<file path="src/rtl/fifo_word_packer.sv">
// fifo_word_packer: pops bytes from an upstream FIFO whenever it is non-empty
// and packs them little-endian into BYTES_PER_WORD-byte words that are offered
// on a valid/ready port. Optional partial-word flush is built in when the
// PACKER_FLUSH_EN macro is defined; without it the block always emits full words.
module fifo_word_packer #(
  parameter int FIFO_WIDTH     = 8,
  parameter int BYTES_PER_WORD = 4
) (
  input  logic                                 clk,
  input  logic                                 rst,
  input  logic [FIFO_WIDTH-1:0]                fifo_data_out,
  input  logic                                 fifo_empty,
  output logic                                 fifo_read,
  output logic [FIFO_WIDTH*BYTES_PER_WORD-1:0] word_data,
  output logic                                 word_valid,
  input  logic                                 word_ready,
  output logic [$clog2(BYTES_PER_WORD+1)-1:0]  word_bytes
`ifdef PACKER_FLUSH_EN
  ,
  input  logic                                 flush
`endif
);

  localparam int CNT_W  = $clog2(BYTES_PER_WORD + 1);
  localparam int WORD_W = FIFO_WIDTH * BYTES_PER_WORD;
  localparam logic [CNT_W-1:0] FULL_CNT = CNT_W'(BYTES_PER_WORD);

  typedef enum logic {
    FILL  = 1'b0,
    DRAIN = 1'b1
  } state_e;

  state_e             state_q, state_d;
  logic [CNT_W-1:0]   issued_q, issued_d;     // reads requested for this word
  logic [CNT_W-1:0]   captured_q, captured_d; // bytes landed in word_q
  logic               rd_pending_q, rd_pending_d;
  logic [WORD_W-1:0]  word_q, word_d;

  logic flush_req;
  logic flush_fire;

`ifdef PACKER_FLUSH_EN
  assign flush_req = flush;
`else
  assign flush_req = 1'b0;
`endif

  // A flush only closes a word that holds bytes and has no byte in flight;
  // a flush arriving with a read pending waits one cycle for that byte.
  assign flush_fire = (state_q == FILL) && flush_req &&
                      (captured_q != '0) && !rd_pending_q;

  // Next-state, read request and byte capture.
  always_comb begin
    // NOTE: every combinational output gets a default first so no path can infer a latch.
    state_d      = state_q;
    issued_d     = issued_q;
    captured_d   = captured_q;
    rd_pending_d = 1'b0;
    word_d       = word_q;
    fifo_read    = 1'b0;

    case (state_q)
      FILL: begin
        // Reads stop while a useful flush is being held, so the partial word
        // closes on exactly the bytes already requested.
        fifo_read = !rst && !fifo_empty && (issued_q < FULL_CNT) &&
                    !(flush_req && ((captured_q != '0) || rd_pending_q));
        rd_pending_d = fifo_read;
        if (fifo_read) begin
          issued_d = issued_q + CNT_W'(1);
        end

        if (rd_pending_q) begin
          for (int b = 0; b < BYTES_PER_WORD; b++) begin
            if (captured_q == CNT_W'(b)) begin
              word_d[b*FIFO_WIDTH +: FIFO_WIDTH] = fifo_data_out;
            end
          end
          captured_d = captured_q + CNT_W'(1);
          if (captured_d == FULL_CNT) begin
            state_d = DRAIN;
          end
        end else if (flush_fire) begin
          state_d = DRAIN;
        end
      end

      DRAIN: begin
        if (word_ready) begin
          state_d    = FILL;
          issued_d   = '0;
          captured_d = '0;
          word_d     = '0;
        end
      end

      default: begin
        state_d = FILL;
      end
    endcase
  end

  // State and datapath registers; reset discards any partially built word.
  always_ff @(posedge clk or posedge rst) begin
    if (rst) begin
      // NOTE: the word register is reset too, because word_data must read 0 out of reset.
      state_q      <= FILL;
      issued_q     <= '0;
      captured_q   <= '0;
      rd_pending_q <= 1'b0;
      word_q       <= '0;
    end else begin
      // NOTE: non-blocking assignments keep every register sampling pre-edge values.
      state_q      <= state_d;
      issued_q     <= issued_d;
      captured_q   <= captured_d;
      rd_pending_q <= rd_pending_d;
      word_q       <= word_d;
    end
  end

  assign word_valid = (state_q == DRAIN);
  assign word_data  = word_q;

`ifdef PACKER_FLUSH_EN
  assign word_bytes = captured_q;
`else
  assign word_bytes = rst ? '0 : FULL_CNT;
`endif

endmodule

</file>
<file path="config.mk">
export PLATFORM = ihp-sg13g2
export DESIGN_NAME = fifo_word_packer
export DESIGN_NICKNAME = d
export VERILOG_FILES = /design/src/rtl/fifo_word_packer.sv
export SDC_FILE = /design/constraint.sdc
export NUM_CORES = 1
export LEC_CHECK = 0
export BUFFER_PORTS_ARGS = -buffer_cell sg13g2_buf_2
export CAP_MARGIN = 20
export CELL_PAD_IN_SITES_DETAIL_PLACEMENT = 0
export CELL_PAD_IN_SITES_GLOBAL_PLACEMENT = 1
export CORE_MARGIN = 20
export CORE_UTILIZATION = 48
export CTS_BUF_LIST = sg13g2_buf_8
export DETAILED_ROUTE_END_ITERATION = 10
export PLACE_DENSITY_LB_ADDON = 0.1
export RECOVER_POWER = 50
export SYNTH_ARGS = -nofsm -noshare
export SYNTH_HDL_FRONTEND = slang
export SYNTH_SLANG_ARGS = --single-unit
</file>
<file path="constraint.sdc">
create_clock -name clk -period 2 [get_ports clk]
set_input_delay 0.1 -clock clk [delete_from_list [all_inputs] [get_ports clk]]
set_output_delay 0.1 -clock clk [all_outputs]
set_load 0.02 [all_outputs]
</file>
Yosys cells after proc, flatten, opt, wreduce, memory -nomap -nowiden
Index checks and enable logic that the tools add are counted.

Add/sub/neg operators: 2. Multipliers: 0. Div/mod/pow operators: 0. Order comparisons: 1. Equal/unequal tests: 11. Shifts and indexed selects: 0. Muxes and demuxes: 18. Bitwise logic cells: 1. Reduce and logical (&&, ||, !) cells: 11.

Operators by type and width (count): two-way mux 32 bit (2); case mux 32 bit (2 select lines) (1); two-way mux 8 bit (4); two-way mux 3 bit (4); case mux 3 bit (2 select lines) (2); AND reduction 3 bit (4); != test 2 x 1 -> 1 bit, second input constant (5); adder 3 x 1 -> 3 bit, second input constant (2); == test 3 x 2 -> 1 bit, second input constant (2); two-way mux 1 bit (4); != test 2 bit, second input constant (2); AND reduction 2 bit (2); == test 3 x 1 -> 1 bit, second input constant (1); == test 3 bit, second input constant (1); zero test 3 bit (1); < comparator 3 bit, second input constant (1); logical AND 1 bit (2); zero test 1 bit (2); case mux 1 bit (2 select lines) (1); inverter 1 bit (1).

Bits in registers: 40. Bits in latches: 0. Memory bits (writable): 0. Bits in read-only memories: 0. Input port bits: 12. Output and inout bits: 37. Word-level logic and storage cells: 52. Memories: 0.

Logic depth before layout (Yosys ltp)
Gate-level depths: netlist of run 1.

Depth after elaboration: 5. Mapped depth: 5. Gate-level depth less buffers: 4.

Worst setup path after synthesis of run 1
No wires, ideal clock.

Path type: reg2reg. From: reg state_q (netlist: word_valid). To: reg word_q[24] (netlist: word_data[24]). Setup time: 0.122 ns. Arrival time: 0.823 ns. Required time: 1.878 ns. Slack: 1.055 ns. Cell stages (with the launch flop): 6. Path buffers: 2. Period minus slack after synthesis: 0.945 ns. Cell sequence: dfrbpq_1 buf_8 nand3b_1 nor2b_1 buf_4 mux2_1.

Longest elaborated chain between the ends: 3. Elaborated cells between the ends (all ways): 6. Classes of those cells: 3 x eq/ne; 1 x mux; 1 x bitwise; 1 x reduce/logical.

RTL lines: start, declared (RTL line 33) `state_e state_q, state_d;`; start signal, assigned (RTL line 115) `state_q <= state_d;`; inverter 1 bit; != test 2 x 1 -> 1 bit (no source line) or != test 2 bit (tied branches); AND reduction 3 bit (no source line); end signal, assigned (RTL line 119) `word_q <= word_d;`; end, declared (RTL line 37) `logic [WORD_W-1:0] word_q, word_d;`.

Several ways; a longest one is shown, not always the timed one. A chain may end at the register's enable or synchronous reset.

Final worst setup path of run 1
From: reg captured_q[0]. To: reg word_q[29] (netlist: word_data[29]).

Longest elaborated chain between the ends: 3.

RTL lines: start, declared (RTL line 35) `logic [CNT_W-1:0] captured_q, captured_d;`; start signal, assigned (RTL line 117) `captured_q <= captured_d;`; == test 3 x 2 -> 1 bit (RTL line 76) `if (captured_q == CNT_W'(b)) begin`; != test 2 x 1 -> 1 bit (no source line); AND reduction 3 bit (no source line).

Every way passes these cells.

==> results.sh, run 1 <==
export IMPL_die_h_um=123
export IMPL_h_tree_depth=3
export IMPL_ys_seq_area_share_pct=59.5
export IMPL_num_rows=21
export IMPL_seq_area_um2=1960
export IMPL_die_width_um=123
export IMPL_yosys_top_cells_area="dfrbpq_1 59%, mux2_1 18%, and2_1 8.8%"
export IMPL_synth_largest_area_cell="dfrbpq_1"
export IMPL_track_usage_pct=5.51
export IMPL_place_detailed_hpwl_mm=4.41
export IMPL_die_area_um2=15100
export IMPL_yosys_top_cells_count="40 x dfrbpq_1, 32 x and2_1, 32 x mux2_1"
export IMPL_routed_wl_mm=5.72
export IMPL_synth_avg_cell_area_um2=21.7
export IMPL_hp_start="fifo_data_out[5]"
export IMPL_cts_buffer_depth=2
export IMPL_crit_type="flip-flop to flip-flop"
export IMPL_taps=0
export IMPL_tns_ps=0
export IMPL_critPathLaunch="captured_q[0]"
export IMPL_synth_top_area_share_pct=59.5
export IMPL_cts_sinks=40
export IMPL_end_kind="flip-flop"
export IMPL_setup_viol=0
export IMPL_nFillCells=357
export IMPL_final_nets=225
export IMPL_hold_path_class="input pin to flip-flop"
export IMPL_drv_slew=0
export IMPL_worst_slew_pin_transition_ps=537
export IMPL_vias=1216
export IMPL_yosysWarnings=1
export IMPL_final_cells=211
export IMPL_synth_most_common_cell="dfrbpq_1"
export IMPL_post_drt_wl_per_cell_um=27.1
export IMPL_cts_tree="built"
export IMPL_cts_buffers=9
export IMPL_arrival_ps=1290
export IMPL_rsz0062_at_grt="no"
export IMPL_syn2layout_area_growth_pct=17.1
export IMPL_antenna_left=0
export IMPL_clkTransAtPathRegs_ps=30
export IMPL_grt_first_pass_wirelength_mm=8.99
export IMPL_maxCapViolCount=0
export IMPL_ctsHoldBuffers=0
export IMPL_irDropWorstVdd_mv=3.02
export IMPL_port_buffers=46
export IMPL_clockRootBuffer="buf_8"
export IMPL_post_cts_setup_buffers=0
export IMPL_clk_latency_ps=170
export IMPL_multi_input_area_um2=1190
export IMPL_syn_cell_area_um2=3290
export IMPL_fin_ws_ps=757
export IMPL_p_leak_nw=190
export IMPL_diodes=0
export IMPL_cp_start_kind="flip-flop"
export IMPL_drive_gt1_share_pct=11.4
export IMPL_drt_pass1_iterations=4
export IMPL_netlist_instances=152
export IMPL_worstPathCellList="nand3b_1 > nor2b_1 > buf_1 > mux2_1"
export IMPL_r2r_start="captured_q[0]"
export IMPL_cts_resized=0
export IMPL_io_pins=49
export IMPL_synth_main_ff_cell="dfrbpq_1"
export IMPL_routabilityCongestion=0.531
export IMPL_timing_slew_headroom_pct=78.6
export IMPL_whs_ps=147
export IMPL_cp_data_required_time_ps=2050
export IMPL_finalHoldViolCount=0
export IMPL_critical_path_slowest_cell="nor2b_1"
export IMPL_fanout_violations=0
export IMPL_drcViolationCount=0
export IMPL_gr_total_overflow=0
export IMPL_start_util_pct=50.3
export IMPL_core_um2=6550
export IMPL_antenna_found_initial=0
export IMPL_worst_path_max_fanout=7
export IMPL_skew_ps=2.11
export IMPL_p_total_mw=3.02
export IMPL_fin_crit_ps=1240
export IMPL_placed_cells=202
export IMPL_first_iter_violations=51
export IMPL_ys_types=25
export IMPL_outcome="complete, no violations"
export IMPL_power_density_nw_per_um2=783
export IMPL_synth_seq_cells=40
export IMPL_cp_top_family="simple AND/OR/NAND/NOR gates"
export IMPL_fin_crit_sh_pct=62.2
export IMPL_cp_num_buf_inv=1
export IMPL_grt_max_degree=9
export IMPL_dpl_worst_slack_ps=736
export IMPL_slowest_delay_ps=350
export IMPL_grt_pass1_vias=1300
export IMPL_fmax_mhz=804
export IMPL_vias_per_cell=5.76
[cells by family (layout without fill, tap and decap cells)]
logic type,after synthesis,after routing,share of synthesized area (%)
and+or+nand+nor,55,55,15.8
DFF,40,40,59.5
muxes,32,32,17.6
buffers and inverters,15,73,4.07
AOI/OAI and AO/OA,9,9,2.81
other,1,2,0.220
[path summary, 6_finish.rpt]
| check | endpoint | slack, ps | cells past startpoint |
|---|---|---|---|
| worst max-delay path | word_data[29] | 760 | 4 |
| worst max register to register | word_data[29] | 760 | 4 |
| max in group asynchronous | word_data[1] | 1280 | 4 |
| min in group asynchronous | word_data[10] | 190 | 2 |
| worst min register to register | issued_q[2] | 310 | 1 |
| worst min-delay path | word_data[5] | 150 | 2 |
[per-layer routing]
| layer | track usage [%] | up-vias | wire length, µm |
|---|---|---|---|
| Metal5 | 0 | - | 0 |
| Metal4 | 0 | 0 | 19 |
| Metal3 | 8.24 | 6 | 2500 |
| Metal2 | 14.6 | 557 | 3200 |
| Metal1 | - | 653 | - |
[registers in the layout (all words and copies together) (netlist names)]
name / count
captured_q: 3
issued_q: 3
rd_pending_q: 1
word_data: 32
word_valid: 1
[power by group]
part           switching [mW]  internal, mW
clock network           0.202         0.330
registers               0.116          1.58
logic                   0.401         0.395
[cells in the final DEF (no fill, tap or decap), drive strengths merged]
cell / count
nand2b: 3
nand3b: 3
nor4: 1
nor3: 2
nand2: 2
and2: 32
dfrbpq: 40
nor2b: 5
or2: 1
mux2: 32
or3: 1
nor2: 2
tielo: 2
o21ai: 4
a21oi: 2
inv: 5
or4: 1
buf: 68
a21o: 3
nand3: 2
[through the flow]
| stage | instance area (µm²) | utilization, % |
|---|---|---|
| 2_1_floorplan | 3300 | - |
| 3_3_place_gp | 3710 | 56.6 |
| 3_5_place_dp | 3710 | 56.6 |
| 4_1_cts | 3920 | 59.8 |
| 5_1_grt | 3860 | 58.9 |
| 6_report | 3860 | 58.9 |
[layout make-up]
class | instances | area share [%]
multi-input cells | 96 | 30.9
inverters | 5 | 0.705
flip-flops and latches | 40 | 50.8
tie cells | 2 | 0.376
repair buffers | 59 | 11.7
clock buffers | 9 | 5.50
Power figures use the tool's default switching activity.
==> run 2: changes to the inputs <==
CORE_UTILIZATION = 44   (was 48)
clock period = 1.2 ns   (was 2 ns; I/O delays follow)
==> run 2 against run 1 <==
- via count grew 5.8%
- highest routed layer unchanged
- hold slack lost 42 ps
- register-to-register slack got worse by 600 ps
- critical endpoint is now fifo_read
- first-iteration DRC count down 18%
- sequential share of layout area decreased by 0.80 points
- sequential cell count did not move
==> results.sh, run 2 (same netlist as run 1, synthesis figures left out) <==
export IMPL_outcome="complete, no violations"
export IMPL_r2r_slack_ps=160
export IMPL_cp_start_kind="flip-flop"
export IMPL_power_density_nw_per_um2=1290
export IMPL_critPathLaunch="word_valid"
export IMPL_clkTransAtPathRegs_ps=30
export IMPL_rsz0062_at_grt="no"
export IMPL_worst_slew_pin_transition_ps=224
export IMPL_skew_ps=2.75
export IMPL_setup_viol=0
export IMPL_cts_tree="built"
export IMPL_post_cts_setup_buffers=0
export IMPL_core_um2=7150
export IMPL_place_detailed_hpwl_mm=4.78
export IMPL_finalHoldViolCount=0
export IMPL_end_kind="primary output"
export IMPL_arrival_ps=980
export IMPL_cts_buffers=9
export IMPL_crit_type="flip-flop to primary output"
export IMPL_timing_reg2reg_worst_path_depth=5
export IMPL_die_area_um2=16000
export IMPL_ctsHoldBuffers=0
export IMPL_p_leak_nw=222
export IMPL_grt_pass1_vias=1390
export IMPL_fmax_mhz=962
export IMPL_maxCapViolCount=0
export IMPL_final_common_cell="buf_1"
export IMPL_cp_data_required_time_ps=1140
export IMPL_drive_gt1_share_pct=12.4
export IMPL_worstPathCellList="buf_1 > or4_1 > inv_1 > buf_2"
export IMPL_final_cell_mix="50 x buf_1, 40 x dfrbpq_1, 32 x and2_1, 32 x mux2_1, 15 x buf_2"
export IMPL_seq_area_um2=1960
export IMPL_track_usage_pct=5.61
export IMPL_largest_register_ffs=32
export IMPL_clockRootBuffer="buf_8"
export IMPL_fin_ws_ps=161
export IMPL_slowest_delay_ps=260
export IMPL_routabilityCongestion=0.519
export IMPL_final_nets=232
export IMPL_cts_sinks=40
export IMPL_timing_slew_headroom_pct=91.1
export IMPL_irDropWorstVdd_mv=5.97
export IMPL_worst_path_max_fanout=7
export IMPL_antenna_found_initial=0
export IMPL_drcViolationCount=0
export IMPL_vias=1286
export IMPL_r2r_start="word_valid"
export IMPL_clk_latency_ps=170
export IMPL_reg2reg_to="issued_q[1]"
export IMPL_io_pins=49
export IMPL_die_width_um=127
export IMPL_worstSetupEndpoint="fifo_read"
export IMPL_gr_total_overflow=0
export IMPL_syn2layout_area_growth_pct=19.0
export IMPL_final_util_pct=54.9
export IMPL_p_total_mw=5.06
export IMPL_placed_cells=209
export IMPL_vias_per_cell=5.90
export IMPL_first_iter_violations=42
export IMPL_cts_resized=0
export IMPL_fanout_violations=0
export IMPL_post_drt_wl_per_cell_um=28.1
export IMPL_die_h_um=127
export IMPL_cts_buffer_depth=2
export IMPL_routed_wl_mm=6.12
export IMPL_start_util_pct=46.1
export IMPL_multi_input_area_um2=1190
export IMPL_critical_path_slowest_cell="or4_1"
export IMPL_grt_first_pass_wirelength_mm=9.42
export IMPL_fin_crit_ps=1040
export IMPL_diodes=0
export IMPL_fin_crit_sh_pct=86.6
export IMPL_antenna_left=0
export IMPL_dpl_worst_slack_ps=167
export IMPL_final_cells=218
export IMPL_drt_pass1_iterations=4
export IMPL_num_rows=22
export IMPL_drv_slew=0
export IMPL_taps=0
export IMPL_hp_start="fifo_data_out[0]"
export IMPL_h_tree_depth=3
export IMPL_grt_max_degree=9
export IMPL_hold_path_class="input pin to flip-flop"
export IMPL_port_buffers=46
export IMPL_tns_ps=0
export IMPL_nFillCells=404
[run 2: worst min-delay path by stage]
| stage | end | depth (start not counted) |
|---|---|---|
| after floorplan | word_data[27] | 1 |
| after global placement | word_data[21] | 2 |
| after detailed placement | word_data[8] | 2 |
| after CTS | word_data[8] | 2 |
| after global routing | word_data[8] | 2 |
| final | word_data[16] | 2 |
[run 2: area by class of cell]
cell class	instances	share of cell area, %
flip-flops and latches	40	50.0
repair buffers	66	13.1
clock buffers	9	5.41
multi-input cells	96	30.4
inverters	5	0.694
tie cells	2	0.370
[run 2: report_power, final]
group / switching, mW / total (mW) / internal, mW
combinational: 0.681 / 1.35 / 0.664
sequential: 0.206 / 2.83 / 2.63
clock: 0.333 / 0.883 / 0.550
total: 1.22 / 5.06 / 3.84
[run 2: layer usage]
metal | wire (µm) | up-vias | GRT usage, %
Metal3 | 2820 | 17 | 8.46
Metal4 | 117 | 0 | 0
Metal1 | - | 674 | -
Metal5 | 0 | - | 0
Metal2 | 3190 | 595 | 14.8
[run 2: per-stage QoR]
| step | cell area (µm²) | hold slack, ps |
|---|---|---|
| after floorplan | 3300 | 189 |
| after global placement | 3790 | 275 |
| after detailed placement | 3790 | 278 |
| after CTS | 4000 | 95.9 |
| after global routing | 3920 | 92.3 |
| final | 3920 | 104 |
[run 2: critical path, delay by kind of cell, from the launching register on]
family        cells  cell delay [ps]
flops             1              230
simple gates      1              260
buf+inv           3              330
==> run 3: changes to the inputs <==
ABC_AREA = 1   (was unset)
CORE_UTILIZATION = 43   (was 44)
==> run 3 against run 2 <==
- combinational power decreased by 10%
- critical path depth increased by 1
- maximum frequency increased by 9.7%
- critical path type is now flip-flop to flip-flop
- sequential share of layout area decreased by 0.18 points
- critical endpoint is now word_data[25]
- worst setup slack improved by 92 ps
- final cell count increased by 23%
==> results.sh, run 3 <==
export IMPL_outcome="complete, no violations"
export IMPL_skew_ps=1.96
export IMPL_cts_sinks=40
export IMPL_power_switching_mw=1.31
export IMPL_gr_total_overflow=0
export IMPL_place_detailed_hpwl_mm=5.50
export IMPL_p_int_mw=3.55
export IMPL_diodes=0
export IMPL_die_width_um=128
export IMPL_r2r_start="word_valid"
export IMPL_fin_crit_ps=947
export IMPL_setup_viol=0
export IMPL_syn_cell_area_um2=3300
export IMPL_stdcell_area_um2=3940
export IMPL_metal3_wirelength_mm=3.00
export IMPL_cts_tree="built"
export IMPL_h_tree_depth=3
export IMPL_synth_top_area_share_pct=59.4
export IMPL_die_area_um2=16300
export IMPL_antenna_found_initial=0
export IMPL_clkTransAtPathRegs_ps=30
export IMPL_core_um2=7260
export IMPL_reg2reg_to="word_data[25]"
export IMPL_comb_power_share_pct=24.9
export IMPL_metal2_length_mm=3.76
export IMPL_worst_slew_pin_transition_ps=243
export IMPL_port_buffers=46
export IMPL_synth_avg_cell_area_um2=16.4
export IMPL_timing_slew_headroom_pct=90.3
export IMPL_routabilityCongestion=0.533
export IMPL_tns_ps=0
export IMPL_fmax_mhz=1060
export IMPL_whs_path_depth=2
export IMPL_netlist_instances=201
export IMPL_cts_buffers=9
export IMPL_final_common_cell="nand2_1"
export IMPL_first_iter_violations=55
export IMPL_yosys_top_cells_area="dfrbpq_1 59%, nand3_1 14%, nand2_1 13%"
export IMPL_taps=0
export IMPL_cts_resized=0
export IMPL_synth_largest_area_cell="dfrbpq_1"
export IMPL_critPathLaunch="word_valid"
export IMPL_dpl_worst_slack_ps=237
export IMPL_synth_seq_cells=40
export IMPL_clk_latency_ps=170
export IMPL_finalHoldViolCount=0
export IMPL_worst_path_max_fanout=8
export IMPL_fin_ws_ps=253
export IMPL_nFillCells=432
export IMPL_crit_type="flip-flop to flip-flop"
export IMPL_antenna_left=0
export IMPL_arrival_ps=1000
export IMPL_pwr_share_clk_pct=18.2
export IMPL_yosys_top_cells_count="59 x nand2_1, 51 x nand3_1, 40 x dfrbpq_1"
export IMPL_hold_path_class="input pin to flip-flop"
export IMPL_vias=1498
export IMPL_clockRootBuffer="buf_8"
export IMPL_p_leak_nw=226
export IMPL_power_density_nw_per_um2=1240
export IMPL_drive_gt1_share_pct=13.4
export IMPL_maxCapViolCount=0
export IMPL_start_util_pct=45.4
export IMPL_final_nets=283
export IMPL_rsz0062_at_grt="no"
export IMPL_end_kind="flip-flop"
export IMPL_io_pins=49
export IMPL_vias_per_cell=5.57
export IMPL_cp_start_kind="flip-flop"
export IMPL_min_to="word_valid"
export IMPL_num_rows=22
export IMPL_timing_reg2reg_worst_path_depth=5
export IMPL_synth_main_ff_cell="dfrbpq_1"
export IMPL_routed_wl_mm=6.80
export IMPL_drt_pass1_iterations=4
export IMPL_irDropWorstVdd_mv=8.72
export IMPL_dr_wl_metal4_um=41
export IMPL_track_usage_pct=6.17
export IMPL_fin_crit_sh_pct=79.0
export IMPL_ys_types=16
export IMPL_place_area_um2=3790
export IMPL_cts_buffer_depth=2
export IMPL_swShare_pct=27.0
export IMPL_synth_most_common_cell="nand2_1"
export IMPL_r2r_slack_ps=250
export IMPL_die_h_um=128
export IMPL_post_cts_setup_buffers=0
export IMPL_fanout_violations=0
export IMPL_grt_max_degree=9
export IMPL_yosysWarnings=1
export IMPL_grt_pass1_vias=1606
export IMPL_drcViolationCount=0
export IMPL_cp_data_required_time_ps=1250
export IMPL_hp_start="word_ready"
export IMPL_seqPwrFrac_pct=56.9
export IMPL_post_drt_wl_per_cell_um=25.3
export IMPL_ctsHoldBuffers=0
export IMPL_largest_register_ffs=32
export IMPL_ys_seq_area_share_pct=59.4
export IMPL_drv_slew=0
export IMPL_syn2layout_area_growth_pct=19.3
export IMPL_final_cell_mix="59 x nand2_1, 51 x nand3_1, 49 x buf_1"
export IMPL_grt_first_pass_wirelength_mm=10.7
[run 3: changes by cell type after synthesis, sizes merged, moves of 3 or more]
cell | previous run | this run
nand3 | 2 | 51
nand2 | 2 | 63
nand2b | 3 | 0
nor2 | 2 | 7
a21o | 3 | 0
nor2b | 5 | 9
and2 | 32 | 0
mux2 | 32 | 0
nand3b | 3 | 0
inv | 5 | 12
[run 3: metal layers]
metal,vias to the layer above,global-route usage (%),part of all wire (%)
Metal1,827,-,-
Metal2,656,16.0,55
Metal3,15,9.48,44
Metal4,0,0,0.60
Metal5,-,0,0
[run 3: final cells by class]
| type | count | area [µm²] | share of cell area, % |
|---|---|---|---|
| inverters | 12 | 70.8 | 1.80 |
| tie cells | 2 | 14.5 | 0.369 |
| clock buffers | 9 | 212 | 5.39 |
| flip-flops and latches | 40 | 1960 | 49.8 |
| multi-input cells | 138 | 1150 | 29.2 |
| repair buffers | 68 | 528 | 13.4 |
[run 3: critical path: stages, from the launching register on]
cell      delay [ps]
dfrbpq_1         250
nor2_1           130
nand2_1          130
inv_1            150
nand2_1          110
nand2_1           60
[run 3: power groups by stage]
stage / clock, mW / combinational (mW) / sequential, mW
6_report: 0.883 / 1.21 / 2.77
3_3_place_gp: 0 / 1.30 / 2.77
5_1_grt: 0.941 / 1.37 / 2.82
4_1_cts: 0.901 / 1.33 / 2.78
3_5_place_dp: 0 / 1.32 / 2.80
2_1_floorplan: 0 / 0.530 / 3.02
[run 3: logic make-up (layout without fill, tap and decap cells)]
family,count (synthesis),in the layout,synth area share (%)
DFF,40,40,59.4
AOI/OAI and AO/OA,8,8,2.20
buffers and inverters,22,89,5.50
other,1,2,0.220
and+or+nand+nor,130,130,32.7
[run 3: worst max path at each step]
stage	to	slack, ps	depth (start not counted)
6_report	word_data[25]	250	5
5_1_grt	word_data[25]	140	5
4_1_cts	word_data[25]	230	5
3_5_place_dp	word_data[25]	240	5
3_3_place_gp	word_data[25]	250	5
2_1_floorplan	captured_q[0]	170	1
[run 3: stage by stage]
stage | power (mW) | cells | utilization, % | hold slack [ps]
finish | 4.87 | 269 | 54.2 | 49.6
CTS | 5.01 | 269 | 55.1 | 42.0
global route | 5.12 | 269 | 54.2 | 52.0
detailed placement | 4.11 | 260 | 52.2 | 226
global placement | 4.08 | 260 | 52.2 | 217
floorplan | 3.55 | 202 | - | 134
